### src/rtl/tetris_cell_locator.sv
// Converts video-timing pixel coordinates into board cell indices using sub-cell
// counters (no dividers), and emits a one-cycle pulse on the first pixel of a frame.
module tetris_cell_locator #(
  parameter int CW       = 12,
  parameter int BOARD_X0 = 160,
  parameter int BOARD_Y0 = 0,
  parameter int CELL_W   = 30,
  parameter int CELL_H   = 30,
  parameter int COLS     = 10,
  parameter int ROWS     = 16
) (
  input  logic          i_pixclk,
  input  logic          i_rst_n,
  input  logic          i_active,
  input  logic [CW-1:0] i_x,
  input  logic [CW-1:0] i_y,
  output logic [3:0]    o_cell_x,
  output logic [3:0]    o_cell_y,
  output logic          o_in_board,
  output logic          o_grid,
  output logic          o_newframe,
  output logic          o_valid
);

  localparam int SXW = $clog2(CELL_W);
  localparam int SYW = $clog2(CELL_H);
  localparam int CLW = $clog2(COLS + 1);
  localparam int RWW = $clog2(ROWS + 1);

  localparam logic [SXW-1:0] SUBX_LAST = SXW'(CELL_W - 1);
  localparam logic [SYW-1:0] SUBY_LAST = SYW'(CELL_H - 1);
  localparam logic [CLW-1:0] COL_END   = CLW'(COLS);
  localparam logic [RWW-1:0] ROW_END   = RWW'(ROWS);

  logic [SXW-1:0] sub_x, sub_x_n;
  logic [SYW-1:0] sub_y, sub_y_n;
  logic [CLW-1:0] col,   col_n;
  logic [RWW-1:0] row,   row_n;
  logic           sync,  sync_n;

  logic at_x0, at_y0, x_ge, y_ge;
  logic in_board_n, newframe_n;

  assign at_x0 = (i_x == CW'(BOARD_X0));
  assign at_y0 = (i_y == CW'(BOARD_Y0));

  // A zero origin makes the lower-bound compare trivially true; skip it outright.
  if (BOARD_X0 == 0) begin : g_x_ge_const
    assign x_ge = 1'b1;
  end else begin : g_x_ge_cmp
    assign x_ge = (i_x >= CW'(BOARD_X0));
  end

  if (BOARD_Y0 == 0) begin : g_y_ge_const
    assign y_ge = 1'b1;
  end else begin : g_y_ge_cmp
    assign y_ge = (i_y >= CW'(BOARD_Y0));
  end

  always_comb begin
    sub_x_n = sub_x;
    col_n   = col;
    sub_y_n = sub_y;
    row_n   = row;
    sync_n  = sync;
    if (i_active) begin
      if (at_x0) begin
        sub_x_n = '0;
        col_n   = '0;
      end else if (col < COL_END) begin
        if (sub_x == SUBX_LAST) begin
          sub_x_n = '0;
          col_n   = col + CLW'(1);
        end else begin
          sub_x_n = sub_x + SXW'(1);
        end
      end

      // Rows advance once per line, at the board's left edge.
      if (at_x0) begin
        if (at_y0) begin
          sub_y_n = '0;
          row_n   = '0;
          sync_n  = 1'b1;
        end else if (sync && (row < ROW_END)) begin
          if (sub_y == SUBY_LAST) begin
            sub_y_n = '0;
            row_n   = row + RWW'(1);
          end else begin
            sub_y_n = sub_y + SYW'(1);
          end
        end
      end
    end
  end

  always_comb begin
    in_board_n = i_active & sync_n & x_ge & y_ge & (col_n < COL_END) & (row_n < ROW_END);
    newframe_n = i_active & (i_x == '0) & (i_y == '0);
  end

  always_ff @(posedge i_pixclk or negedge i_rst_n) begin
    if (!i_rst_n) begin
      sub_x      <= '0;
      col        <= '0;
      sub_y      <= '0;
      row        <= '0;
      sync       <= 1'b0;
      o_cell_x   <= '0;
      o_cell_y   <= '0;
      o_in_board <= 1'b0;
      o_grid     <= 1'b0;
      o_newframe <= 1'b0;
      o_valid    <= 1'b0;
    end else begin
      sub_x      <= sub_x_n;
      col        <= col_n;
      sub_y      <= sub_y_n;
      row        <= row_n;
      sync       <= sync_n;
      o_valid    <= i_active;
      o_newframe <= newframe_n;
      o_in_board <= in_board_n;
      o_cell_x   <= in_board_n ? 4'(col_n) : '0;
      o_cell_y   <= in_board_n ? 4'(row_n) : '0;
      o_grid     <= in_board_n & ((sub_x_n == '0) | (sub_y_n == '0));
    end
  end

endmodule
### config.mk
export PLATFORM = asap7
export DESIGN_NAME = tetris_cell_locator
export DESIGN_NICKNAME = d
export VERILOG_FILES = /design/src/rtl/tetris_cell_locator.sv
export SDC_FILE = /design/constraint.sdc
export NUM_CORES = 1
export LEC_CHECK = 0
export ABC_AREA = 1
export BUFFER_PORTS_ARGS = -buffer_cell BUFx2_ASAP7_75t_R
export CAP_MARGIN = 0
export CORE_ASPECT_RATIO = 0.75
export CORE_MARGIN = 1
export CORE_UTILIZATION = 57
export CORNER = WC
export CTS_CLUSTER_DIAMETER = 15
export DETAILED_ROUTE_END_ITERATION = 16
export PLACE_DENSITY = 0.85
export SYNTH_ARGS = -nofsm -noshare
export SYNTH_HDL_FRONTEND = slang
export SYNTH_SLANG_ARGS = --single-unit
### constraint.sdc
# times in ps, capacitances in fF
create_clock -name i_pixclk -period 555 [get_ports i_pixclk]
set_input_delay 83.25 -clock i_pixclk [delete_from_list [all_inputs] [get_ports i_pixclk]]
set_output_delay 83.25 -clock i_pixclk [all_outputs]
set_load 0.5 [all_outputs]
### asap7_excerpts/config.mk
# Excerpt of asap7/config.mk
# A value set with ?= is a default, which the design's own settings replace.
export DONT_USE_CELLS          = *x1p*_ASAP7* *xp*_ASAP7*
export DONT_USE_CELLS          += SDF* ICG*
export MIN_ROUTING_LAYER       ?= M2
export MIN_CLK_ROUTING_LAYER   ?= M4
export MAX_ROUTING_LAYER       ?= M7
### asap7_excerpts/tech.lef
# Excerpt of asap7/lef/asap7_tech_1x_201209.lef
LAYER M1
  TYPE ROUTING ;
  DIRECTION VERTICAL ;
  PITCH 0.036 ;
  WIDTH 0.018 ;
END M1
LAYER M2
  TYPE ROUTING ;
  DIRECTION HORIZONTAL ;
  WIDTH 0.018 ;
  PITCH 0.045 0.036 ;
END M2
LAYER M3
  TYPE ROUTING ;
  DIRECTION VERTICAL ;
  PITCH 0.036 ;
  WIDTH 0.018 ;
END M3
LAYER M4
  TYPE ROUTING ;
  DIRECTION HORIZONTAL ;
  PITCH 0.048 ;
  WIDTH 0.024 ;
END M4
LAYER M5
  TYPE ROUTING ;
  DIRECTION VERTICAL ;
  PITCH 0.048 ;
  WIDTH 0.024 ;
END M5
LAYER M6
  TYPE ROUTING ;
  DIRECTION HORIZONTAL ;
  PITCH 0.064 ;
  WIDTH 0.032 ;
END M6
LAYER M7
  TYPE ROUTING ;
  DIRECTION VERTICAL ;
  PITCH 0.064 ;
  WIDTH 0.032 ;
  TYPE ROUTING ;
  DIRECTION VERTICAL ;
END M7
# Excerpt of asap7/lef/asap7sc7p5t_28_R_1x_220121a.lef
SITE asap7sc7p5t
  CLASS CORE ;
  SIZE 0.054 BY 0.270 ;
END asap7sc7p5t
### asap7_excerpts/setRC.tcl
# Excerpt of asap7/setRC.tcl
# Resistance in kohm and capacitance in fF, per um of wire. Final timing uses extracted values instead.
set_layer_rc -layer M2 -resistance 4.62311E-02 -capacitance 1.84542E-01
set_layer_rc -layer M3 -resistance 3.63251E-02 -capacitance 1.53955E-01
set_layer_rc -layer M4 -resistance 2.03083E-02 -capacitance 1.89434E-01
set_layer_rc -layer M5 -resistance 1.93005E-02 -capacitance 1.71593E-01
set_layer_rc -layer M6 -resistance 1.18619E-02 -capacitance 1.76146E-01
set_layer_rc -layer M7 -resistance 1.25311E-02 -capacitance 1.47030E-01
set_wire_rc -signal -resistance 3.23151E-02 -capacitance 1.73323E-01
set_wire_rc -clock -resistance 5.13971E-02 -capacitance 1.44549E-01
### asap7_excerpts/cells.lib
/* Parts of the Liberty data used for synthesis and timing (excerpt, values as in the source). It
   holds, for a selection of cell families, the type with the most instances after synthesis (run
   1). Some cells of the worst setup path after layout (run 1) are included. Some of that path's
   arcs have their delay table, with only the index points near the path's slews and loads. Units
   and nominal conditions, the same in each file, are given once. Other cells, attributes and tables
   are omitted. */
/* asap7/lib/NLDM/asap7sc7p5t_INVBUF_RVT_SS_nldm_220122.lib.gz */
library (asap7sc7p5t_INVBUF_RVT_SS_nldm_211120) {
  delay_model : table_lookup;
  capacitive_load_unit (1,ff);
  leakage_power_unit : "1pW";
  time_unit : "1ps";
  voltage_unit : "1V";
  input_threshold_pct_fall : 50;
  input_threshold_pct_rise : 50;
  nom_temperature : 100;
  nom_voltage : 0.63;
  output_threshold_pct_fall : 50;
  output_threshold_pct_rise : 50;
  slew_lower_threshold_pct_fall : 10;
  slew_lower_threshold_pct_rise : 10;
  slew_upper_threshold_pct_fall : 90;
  slew_upper_threshold_pct_rise : 90;
  operating_conditions (PVT_0P63V_100C) {
    process : 1;
    temperature : 100;
    voltage : 0.63;
  }
  lu_table_template (delay_template_7x7_x1) {
    variable_1 : input_net_transition;
    variable_2 : total_output_net_capacitance;
  }
  cell (INVx1_ASAP7_75t_R) {
    area : 0.04374;
    leakage_power () {
      value : 707.158;
    }
    pin (Y) {
      direction : output;
      function : "!A";
      timing () {
        related_pin : "A";
        timing_sense : negative_unate;
        timing_type : combinational;
        cell_fall (delay_template_7x7_x1) {
          index_1 ("20, 40, 80");
          index_2 ("0.72, 1.44, 2.88");
          values ( \
            "13.3213, 17.2632, 24.2587", \
            "17.9629, 23.5335, 31.9242", \
            "24.2246, 32.2549, 44.0278" \
          );
        }
      }
    }
    pin (A) {
      direction : input;
      capacitance : 0.578766;
      rise_capacitance : 0.578766;
      fall_capacitance : 0.578112;
    }
  }
}
/* asap7/lib/NLDM/asap7sc7p5t_SEQ_RVT_SS_nldm_220123.lib */
library (asap7sc7p5t_SEQ_RVT_SS_nldm_220123) {
  lu_table_template (delay_template_7x7) {
    variable_1 : input_net_transition;
    variable_2 : total_output_net_capacitance;
  }
  cell (DFFASRHQNx1_ASAP7_75t_R) {
    area : 0.37908;
    leakage_power () {
      value : 4004.39;
    }
    pin (QN) {
      direction : output;
      function : "IQN";
      timing () {
        related_pin : "CLK";
        timing_sense : non_unate;
        timing_type : rising_edge;
        cell_fall (delay_template_7x7) {
          index_1 ("40, 80, 160");
          index_2 ("1.44, 2.88, 5.76");
          values ( \
            "102.134, 116.347, 136.878", \
            "113.186, 127.4, 147.952", \
            "128.851, 143.06, 163.615" \
          );
        }
      }
    }
    pin (CLK) {
      direction : input;
      capacitance : 0.433982;
      rise_capacitance : 0.433982;
      fall_capacitance : 0.433396;
    }
    pin (D) {
      direction : input;
      capacitance : 0.527811;
      rise_capacitance : 0.527811;
      fall_capacitance : 0.521693;
    }
    pin (RESETN) {
      direction : input;
      capacitance : 0.704025;
      rise_capacitance : 0.704025;
      fall_capacitance : 0.701066;
    }
    pin (SETN) {
      direction : input;
      capacitance : 1.02641;
      rise_capacitance : 1.02641;
      fall_capacitance : 1.0259;
    }
    ff (IQN,IQNN) {
      clear : "!SETN";
      clocked_on : "CLK";
      next_state : "!D";
      preset : "!RESETN";
    }
  }
}
/* asap7/lib/NLDM/asap7sc7p5t_SIMPLE_RVT_SS_nldm_211120.lib.gz */
library (asap7sc7p5t_SIMPLE_RVT_SS_nldm_211120) {
  lu_table_template (delay_template_7x7_x1) {
    variable_1 : input_net_transition;
    variable_2 : total_output_net_capacitance;
  }
  cell (NAND2x1_ASAP7_75t_R) {
    area : 0.08748;
    pin (Y) {
      direction : output;
      function : "(!A) + (!B)";
      timing () {
        related_pin : "B";
        timing_sense : negative_unate;
        timing_type : combinational;
        cell_rise (delay_template_7x7_x1) {
          index_1 ("10, 20, 40, 80");
          index_2 ("0.72, 1.44");
          values ( \
            "13.9611, 18.9133", \
            "17.548, 22.3197", \
            "23.1055, 29.3877", \
            "30.7731, 39.3122" \
          );
        }
        cell_fall (delay_template_7x7_x1) {
          index_1 ("20, 40, 80, 160");
          index_2 ("0.72, 1.44, 2.88, 5.76");
          values ( \
            "13.6523, 17.3212, 23.6727, 36.3268", \
            "17.6222, 22.6604, 30.5918, 43.5317", \
            "22.5577, 29.4689, 40.4363, 56.6554", \
            "28.3729, 38.0318, 53.0942, 75.6394" \
          );
        }
      }
    }
    pin (A) {
      direction : input;
      capacitance : 0.924899;
      rise_capacitance : 0.924899;
      fall_capacitance : 0.89242;
    }
    pin (B) {
      direction : input;
      capacitance : 0.924444;
      rise_capacitance : 0.924352;
      fall_capacitance : 0.924444;
    }
  }
  cell (NAND3x1_ASAP7_75t_R) {
    area : 0.16038;
    pin (Y) {
      direction : output;
      function : "(!A) + (!B) + (!C)";
      timing () {
        related_pin : "A";
        timing_sense : negative_unate;
        timing_type : combinational;
        cell_fall (delay_template_7x7_x1) {
          index_1 ("20, 40");
          index_2 ("0.72, 1.44, 2.88");
          values ( \
            "14.2021, 17.6987, 23.9396", \
            "17.8964, 22.6275, 30.3172" \
          );
        }
      }
    }
    pin (A) {
      direction : input;
      capacitance : 1.2053;
      rise_capacitance : 1.2042;
      fall_capacitance : 1.2053;
    }
    pin (B) {
      direction : input;
      capacitance : 1.17111;
      rise_capacitance : 1.17111;
      fall_capacitance : 1.12726;
    }
    pin (C) {
      direction : input;
      capacitance : 1.11928;
      rise_capacitance : 1.11928;
      fall_capacitance : 1.06684;
    }
  }
  cell (NOR2x1_ASAP7_75t_R) {
    area : 0.08748;
    leakage_power () {
      value : 1352.53;
    }
    pin (Y) {
      direction : output;
      function : "(!A * !B)";
      timing () {
        related_pin : "A";
        timing_sense : negative_unate;
        timing_type : combinational;
        cell_rise (delay_template_7x7_x1) {
          index_1 ("20, 40, 80");
          index_2 ("2.88, 5.76");
          values ( \
            "32.4145, 50.7577", \
            "37.6717, 56.067", \
            "45.6601, 66.0198" \
          );
        }
      }
      timing () {
        related_pin : "B";
        timing_sense : negative_unate;
        timing_type : combinational;
        cell_rise (delay_template_7x7_x1) {
          index_1 ("10, 20, 40");
          index_2 ("0.72, 1.44, 2.88, 5.76");
          values ( \
            "13.4956, 18.2622, 27.5688, 45.9378", \
            "16.5138, 21.2471, 30.6211, 48.9933", \
            "20.4932, 26.8619, 36.9603, 55.316" \
          );
        }
      }
    }
    pin (A) {
      direction : input;
      capacitance : 0.940205;
      rise_capacitance : 0.913092;
      fall_capacitance : 0.940205;
    }
    pin (B) {
      direction : input;
      capacitance : 0.955654;
      rise_capacitance : 0.955654;
      fall_capacitance : 0.953931;
    }
  }
}
; ---- The excerpt's cells in the synthesized netlist (run 1)
[synth_cell_usage]
columns = cell_type, n, area_um2
row1 = INVx1, 51, 2.231
row2 = NOR2x1, 43, 3.762
row3 = DFFASRHQNx1, 32, 12.131
row4 = NAND2x1, 30, 2.624
row5 = NAND3x1, 7, 1.123
row6 = types not in the excerpt (20), 71, 8.165
row7 = total, 234, 30.035

; ---- Worst setup path after layout (run 1), arc by arc
; Extracted parasitics: loads include the wires, and delays are computed at the effective capacitance, not at the whole load.
[layout_path_start]
path_kind = reg-to-reg
launch_clock_arrival_ps = 74.6
[layout_arcs]
columns = cell_type, arc, edges, input_wire_delay_ps, in_slew_ps, load_fF, cell_delay_ps, t_out_ps
row1 = DFFASRHQNx1, CLK->QN, rise->fall, 0.0, 46.2, 2.84, 117.5, 192.1
row2 = NOR2x1, A->Y, fall->rise, 0.2, 59.9, 5.58, 59.3, 251.6
row3 = NAND2x1, B->Y, rise->fall, 0.8, 91.6, 1.28, 29.0, 281.4
row4 = NOR2x1, A->Y, fall->rise, 0.1, 33.8, 3.62, 40.5, 322.0
row5 = INVx1, A->Y, rise->fall, 0.6, 60.9, 0.99, 23.8, 346.4
row6 = NOR2x1, B->Y, fall->rise, 0.1, 24.7, 2.11, 26.9, 373.4
row7 = NAND2x1, B->Y, rise->fall, 0.2, 43.8, 2.93, 31.6, 405.2
row8 = NOR2x1, B->Y, fall->rise, 0.5, 38.4, 1.62, 27.6, 433.2
row9 = INVx1, A->Y, rise->fall, 0.1, 36.9, 2.24, 27.0, 460.3
row10 = NAND2x1, B->Y, fall->rise, 0.2, 31.1, 1.35, 25.5, 486.0
row11 = NAND3x1, A->Y, rise->fall, 0.1, 39.8, 1.85, 24.7, 510.8
row12 = NOR2x1, B->Y, fall->rise, 0.2, 32.5, 0.70, 18.8, 529.8
[layout_capture]
t_arrival_ps = 529.9
t_required_ps = 605.5
path_slack_ps = 75.6

==> run metrics, run 1 <==
outcome finished, final reports clean; worst path cell trace NOR2x1 > NAND2x1 > NOR2x1 > INVx1 > NOR2x1 > NAND2x1 > NOR2x1 > INVx1 > NAND2x1 > NAND3x1 > NOR2x1; Top Usage Layer GRT M2; crit path kind reg -> reg; Antenna Cells 0; M3 global-route usage 0.136; CTS tree built; Async SR Flop Fraction 1.00; Internal 84.0 µW; first-pass GRT wire length ~840 µm; Pleak about 0.34 µW; WP buf/inv 2; Comb pwr share 0.375; vias per cell 5.62; Mapped Avg Cell Area approximately 0.13 µm²; CTS Sinks 32; Clock transition at path regs about 46 ps; worst r2r src sync; fraction of layout cells with a size suffix above 1 0.217; Max stage delay on crit path ~120 ps; routed wl M4 roughly 54 µm; later-pin clock latency in the skew report ~77 ps; CP top delay family simple AND/OR/NAND/NOR gates; peak supply drop 1.15 mV; worst hold start i_active; die area about 86 µm²; Syn-to-layout area delta 19.6%; crit share post-route 0.864; Post-DP HPWL a little under 400 µm; nets roughly 340; GR Util M2 0.172; Most common cell on crit path NOR2x1; die width 10.4 µm; Initial Utilization 0.608; die height approximately 8.3 µm; Max-Cap Viols 0; pin count of the biggest net entering global routing 33; GRT Overall Usage 0.0755; DR iter-0 viols 29; RSZ-0062 raised after global routing false; Core Area between 40 and 50 µm²; post-route setup TNS 0 ps; Post-Place Cells ~350; deepest clock path buffer count 2; Switching Fraction 0.403; root buf cell BUFx2; drt pass-1 iters 3; post-CTS setup buffers 0; routed len/inst roughly 1.4 µm; pwr dens between 3000 and 4000 nW/µm²; CP arrival between 500 and 600 ps; Slew @ Worst Pin between 200 and 250 ps; Final Hold Fails 0; skew final roughly 8 ps; Non-Filler Instances 353; CTS Buf Count 5; vias in the first global route 1917; final setup fails 0; Worst R2R Setup Slack approximately 76 ps; f_max 2090 MHz; Post-CTS Hold Buffers 0; total gr overflow 0; I/O pin count 39; Max Transition Viols Final 0; Yosys cell types 25; DRT Wirelength approximately 490 µm; WHS Path Cells 1; top_reg_cell synth DFFASRHQNx1; slowest cell on the critical path DFFASRHQNx1; synth warn 1; Reg2Reg Depth 11; min Tclk post-route about 480 ps; Seq/Total Area, Yosys 0.404; vias 1985; worst-path maximum fanout 6; cells after synthesis 234; total power ~140 µW; Max H-tree Level 2; Rows 22; worst r2r dst o_cell_y[2]; Post-Synthesis Cell Area between 30 and 40 µm²; Buffers on Ports 38; DRC violations left 0; worst hold endpoint o_valid; clock share of power 0.228; M2 WL roughly 190 µm; Hold WC Path Type in -> reg; GP Congestion ~0.55; Synth Register Bits 32; Sequential Power Share 0.397; post-CTS resize count 0; Worst EP required between 600 and 700 ps; Final ANT Viol Nets 0; max_slew headroom 0.353; Critical Path End Type flip-flop; Critical Path Start Type flip-flop; WL M3 around 220 µm; sw power approximately 57 µW; M4 GRT Util 0.0343
stage by stage:
step	setup slack, ps	cell area, µm²	util	hold slack [ps]
2_1_floorplan	122	31.4	-	55.0
3_3_place_gp	81.9	35.2	0.713	93.9
3_5_place_dp	71.7	35.2	0.713	95.5
4_1_cts	74.5	35.9	0.727	16.0
5_1_grt	51.0	35.9	0.727	12.0
6_report	75.6	35.9	0.727	18.6
layout make-up:
cell class / instances / area [µm²]
flip-flops and latches: 32 / 12.1
tie cells: 32 / 1.40
clock inverters: 1 / 0.0875
clock buffers: 7 / 0.612
inverters: 55 / 2.49
well taps: 44 / 1.28
repair buffers: 38 / 2.77
fillers: 263 / 13.5
multi-input cells: 144 / 15.1
flip-flops by register name, indices dropped and copies added, names as in the netlist, 4 cells and up:
name	flops
col	4
o_cell_x	4
o_cell_y	4
row	5
sub_x	5
sub_y	5
Yosys cell counts (2+ instances only):
| library cell | count | area [µm²] |
|---|---|---|
| AOI21x1 | 11 | 1.28 |
| OR3x1 | 3 | 0.262 |
| NAND2x2 | 6 | 0.875 |
| INVx1 | 51 | 2.23 |
| XOR2x2 | 5 | 0.802 |
| INVx2 | 3 | 0.175 |
| NAND3x1 | 7 | 1.12 |
| NAND2x1 | 30 | 2.62 |
| OAI21x1 | 13 | 1.52 |
| DFFASRHQNx1 | 32 | 12.1 |
| AND3x1 | 11 | 0.962 |
| NOR2x1 | 43 | 3.76 |
| NOR3x1 | 5 | 0.802 |
| AND2x2 | 2 | 0.175 |
| OA21x2 | 2 | 0.204 |
power by group through the flow:
stage               clock network, µW  registers, µW  logic, µW
floorplan                           0           56.5       45.4
global placement                    0           57.3       52.1
detailed placement                  0           57.4       52.6
CTS                              32.6           56.0       52.9
global route                     34.2           56.6       56.3
finish                           32.3           56.1       53.0
cell families after synthesis:
| group | after synthesis | share of synthesized area |
|---|---|---|
| AOI/OAI and AO/OA | 29 | 0.114 |
| DFF | 32 | 0.404 |
| xor gates and xnor gates | 5 | 0.0267 |
| buffers and inverters | 57 | 0.0903 |
| other | 1 | 0.00146 |
| and+or+nand+nor | 110 | 0.364 |
cell usage in the layout (no fill, tap or decap):
| master | synthesis | layout |
|---|---|---|
| INVx1 | 51 | 51 |
| BUFx2 | 1 | 44 |
| NOR2x1 | 43 | 43 |
| DFFASRHQNx1 | 32 | 32 |
| TIEHIx1 | 1 | 32 |
| NAND2x1 | 30 | 30 |
| OAI21x1 | 13 | 13 |
| AND3x1 | 11 | 11 |
| AOI21x1 | 11 | 11 |
| NAND3x1 | 7 | 7 |
| NAND2x2 | 6 | 6 |
| XOR2x2 | 5 | 5 |
| NOR3x1 | 5 | 5 |
| INVx2 | 3 | 3 |
| OR3x1 | 3 | 3 |
| OA21x2 | 2 | 2 |
| INVx4 | 1 | 2 |
| AND2x2 | 2 | 2 |
| NOR2x2 | 1 | 1 |
| OR2x2 | 1 | 1 |
| AOI211x1 | 1 | 1 |
| OAI22x1 | 1 | 1 |
| AO21x1 | 1 | 1 |
| AND5x1 | 1 | 1 |
| BUFx8 | 0 | 1 |
metal layers:
| metal | up-vias | part of all wire |
|---|---|---|
| M3 | 109 | 0.44 |
| M5 | 0 | 0.056 |
| M7 | - | 0 |
| M1 | 819 | - |
| M6 | 0 | 0 |
| M4 | 28 | 0.11 |
| M2 | 1029 | 0.39 |
how the worst max path moves through the flow:
stage,startpoint,end,slack (ps),cells after the start
global placement,i_active,o_grid,82,10
global route,sync,o_cell_y[2],51,11
finish,sync,o_cell_y[2],76,11
floorplan,sync,o_cell_y[2],122,11
detailed placement,i_active,o_grid,72,10
CTS,sync,o_cell_y[2],75,11
No activity file was read; power rests on OpenSTA's default activity.
==> inputs of run 2 (changes only) <==
- clock period: 555 -> 550 ps (I/O delays scaled with it)
==> run metrics, run 2 (synthesized netlist as in run 1, its figures left out) <==
most common cell after layout, fill and taps aside INVx1; M2 WL just under 200 µm; worst r2r dst o_cell_y[2]; max_slew headroom 0.356; Post-CTS Hold Buffers 0; crit share post-route 0.866; Fillers 267; worst-path maximum fanout 6; GRT Overall Usage 0.0734; Register Area approximately 12 µm²; Final ANT Viol Nets 0; Syn-to-layout area delta 19.6%; deepest clock path buffer count 2; Post-DP HPWL 387 µm; min Tclk post-route 477 ps; CTS tree built; vias per cell between 5 and 6; Hold WC Path Type in -> reg; root buf cell BUFx2; Pleak about 0.34 µW; final setup fails 0; routed wl M4 around 45 µm; crit path launch sync; fraction of layout cells with a size suffix above 1 0.217; later-pin clock latency in the skew report between 70 and 80 ps; skew final around 7.5 ps; worst r2r src sync; die width around 10 µm; Post-Place Cells 345; Worst R2R Setup Slack approximately 73 ps; peak supply drop 1.26 mV; pwr dens ~4000 nW/µm²; Clock transition at path regs ~46 ps; crit path kind reg -> reg; post-route setup TNS 0 ps; die area 86.0 µm²; first-pass GRT wire length 811 µm; Rows 22; most frequent cells in the layout 51 x INVx1, 44 x BUFx2, 43 x NOR2x1; CP arrival ~530 ps; Worst EP required approximately 600 ps; vias 2000; Max-Cap Viols 0; Final Hold Fails 0; Core Area slightly below 50 µm²; nets ~340; DRT Wirelength 479 µm; Worst Setup EP o_cell_y[2]; post-CTS setup buffers 0; CTS Sinks 32; I/O pin count 39; Critical Path Start Type flip-flop; DR iter-0 viols 8; CTS Buf Count 5; RSZ-0062 raised after global routing false; area of the multi-input gates approximately 15 µm²; Critical Path End Type flip-flop; GP Congestion about 0.55; Buffers on Ports 38; routed len/inst around 1.4 µm; post-CTS resize count 0; Slew @ Worst Pin 206 ps; fin util 0.727; Initial Utilization 0.608; pin count of the biggest net entering global routing 33; DRC violations left 0; top flop regs row (5), sub_x (5), sub_y (5); WL M3 approximately 210 µm; Reg2Reg Depth 11; outcome finished, final reports clean; vias in the first global route between 1500 and 2000; Antenna Cells 0; Non-Filler Instances roughly 350; drt pass-1 iters 2; Max Transition Viols Final 0; total gr overflow 0; Max H-tree Level 2; die height around 8.3 µm; f_max around 2100 MHz
run 2: cell counts in the layout (fill, tap and decap cells not counted):
No cell type changed its count.
run 2: metal layers:
layer	share of wire	track usage	up-vias
M7	0	0	-
M6	0	0	0
M5	0.061	0.0303	0
M4	0.094	0.0315	26
M3	0.44	0.132	112
M2	0.41	0.168	1043
M1	-	-	819
run 2: through the flow:
| stage | setup slack [ps] | total power, µW | hold WS [ps] | instance area [µm²] |
|---|---|---|---|---|
| 2_1_floorplan | 117 | 103 | 54.3 | 31.4 |
| 3_3_place_gp | 77.6 | 110 | 94.0 | 35.2 |
| 3_5_place_dp | 70.9 | 111 | 95.3 | 35.2 |
| 4_1_cts | 74.0 | 142 | 15.5 | 35.9 |
| 5_1_grt | 49.5 | 148 | 10.8 | 35.9 |
| 6_report | 73.5 | 142 | 18.6 | 35.9 |
run 2: layout make-up:
class                      count  area share
clock buffer                   7      0.0170
clock inverter                 1     0.00244
inverter                      55      0.0694
multi-input combinational    144       0.422
sequential                    32       0.338
tap                           44      0.0357
tie                           32      0.0390
timing repair buffer          38      0.0771
run 2: worst min-delay path by stage:
stage / from / endpoint / slack [ps] / depth (start not counted)
global placement: col[3] / col[3] / 94 / 1
finish: i_active / o_valid / 19 / 1
CTS: i_active / o_valid / 15 / 1
global route: i_active / o_valid / 11 / 1
detailed placement: sync / sync / 95 / 1
floorplan: i_rst_n / col[0] / 54 / 0
run 2: critical path, cell delays in order (launching register included):
cell,delay (ps)
DFFASRHQNx1,118
NOR2x1,61
NAND2x1,27
NOR2x1,37
INVx1,22
NOR2x1,26
NAND2x1,31
NOR2x1,27
INVx1,27
NAND2x1,27
NAND3x1,26
NOR2x1,19
run 2: report_power, final:
group / internal (µW) / leakage [µW] / switching, µW
sequential: 49.2 / 0.0719 / 7.44
combinational: 21.5 / 0.260 / 31.4
clock: 14.1 / 0.0104 / 18.1
total: 84.8 / 0.342 / 57.0
==> inputs of run 3 (changes only) <==
- CORE_ASPECT_RATIO: 0.75 -> 0.8
==> run metrics, run 3 (synthesized netlist as in run 1, its figures left out) <==
cell count along the critical path 11; CTS Buf Count 5; nets between 300 and 400; M2 WL between 150 and 200 µm; Place WS 65.8 ps; Clock transition at path regs 53 ps; Syn-to-layout area delta 19.9%; outcome finished, final reports clean; CTS Sinks 32; post-route setup TNS 0 ps; pwr dens 3990 nW/µm²; Worst R2R Setup Slack 73 ps; Post-Place Cells between 300 and 400; routed len/inst around 1.4 µm; Antenna Cells 0; total gr overflow 0; DR iter-0 viols 36; slowest cell on the critical path DFFASRHQNx1; I/O pin count 39; area of the multi-input gates 15.1 µm²; GRT Overall Usage 0.0755; Non-Filler Instances between 300 and 400; vias slightly above 2000; routed wl M4 between 50 and 60 µm; top routing layer in use M5; later-pin clock latency in the skew report 79 ps; Pleak 0.343 µW; max_slew headroom 0.324; RSZ-0062 raised after global routing false; Critical Path End Type flip-flop; Most common cell on crit path NOR2x1; Core Area 50.0 µm²; Max-Cap Viols 0; WHS Path Cells 1; deepest clock path buffer count 2; die area approximately 86 µm²; worst hold endpoint o_valid; Post-CTS Hold Buffers 0; peak supply drop 1.33 mV; DRT Wirelength 496 µm; CTS tree built; Reg2Reg Depth 11; Final ANT Viol Nets 0; Buffers on Ports 38; Fillers between 200 and 300; final setup fails 0; Max stage delay on crit path approximately 120 ps; Rows 23; fraction of layout cells with a size suffix above 1 0.217; pin count of the biggest net entering global routing 33; GP Congestion approximately 0.53; f_max roughly 2100 MHz; first-pass GRT wire length around 800 µm; worst path cell trace NOR2x1 > NAND2x1 > NOR2x1 > INVx1 > NOR2x1 > NAND2x1 > NOR2x1 > INVx1 > NAND2x1 > NAND3x1 > NOR2x1; crit path kind reg -> reg; Hold WC Path Type in -> reg; Max Transition Viols Final 0; Slew @ Worst Pin around 220 ps; die width between 10 and 15 µm; Initial Utilization 0.601; die height 8.49 µm; Register Area roughly 12 µm²; WP buf/inv 2; vias in the first global route 1960; skew final between 9 and 10 ps; CP arrival about 530 ps; Post-DP HPWL approximately 410 µm; drt pass-1 iters 2; CP top delay family simple AND/OR/NAND/NOR gates; min Tclk post-route ~480 ps; Worst Slack Setup Final 73.4 ps; worst-path maximum fanout 6; WL M3 241 µm; post-CTS setup buffers 0; vias per cell about 5.7; post-CTS resize count 0; Worst EP required about 600 ps; worst hold slack between 10 and 15 ps; most common cell after layout, fill and taps aside INVx1; worst r2r dst o_cell_y[2]; top flop regs row (5), sub_x (5), sub_y (5); worst hold start i_active; Max H-tree Level 2; Final Hold Fails 0; root buf cell BUFx2; Critical Path Start Type flip-flop; DRC violations left 0; most frequent cells in the layout 51 x INVx1, 43 x NOR2x1, 43 x BUFx2; worst r2r src sync; crit share post-route 0.867
-- run 3: cell types whose count changed in the layout (fill, tap and decap cells not counted), sizes merged --
cell,previous run,this run
INV,56,57
BUF,45,44
-- run 3: metal layers --
metal  GRT usage  vias up
M1             -      819
M6             0        0
M3         0.153      121
M7             0        -
M5        0.0265        0
M4        0.0352       23
M2         0.154     1075
-- run 3: power breakdown --
part           switching, µW  leakage [µW]  total [µW]  internal (µW)
combinational           31.9         0.260        53.7           21.5
clock                   19.1        0.0114        33.7           14.6
sequential              7.20        0.0719        56.4           49.2
-- run 3: worst max-delay path by stage --
stage / start / to
final: sync / o_cell_y[2]
after global routing: sync / o_cell_y[2]
after CTS: sync / o_cell_y[2]
after detailed placement: i_active / o_grid
after global placement: i_active / o_grid
after floorplan: sync / o_cell_y[2]
-- run 3: metrics by stage --
step | total power (µW) | area, µm² | utilization
floorplan | 103 | 31.4 | -
global placement | 110 | 35.3 | 0.706
detailed placement | 111 | 35.3 | 0.706
CTS | 144 | 36.0 | 0.721
global route | 149 | 36.0 | 0.721
finish | 144 | 36.0 | 0.721
-- run 3: layout make-up --
| cell class | count | area share |
|---|---|---|
| repair buffers | 38 | 0.0769 |
| inverters | 55 | 0.0692 |
| well taps | 46 | 0.0372 |
| clock inverters | 2 | 0.00445 |
| flip-flops and latches | 32 | 0.337 |
| multi-input cells | 144 | 0.421 |
| clock buffers | 6 | 0.0158 |
| tie cells | 32 | 0.0389 |
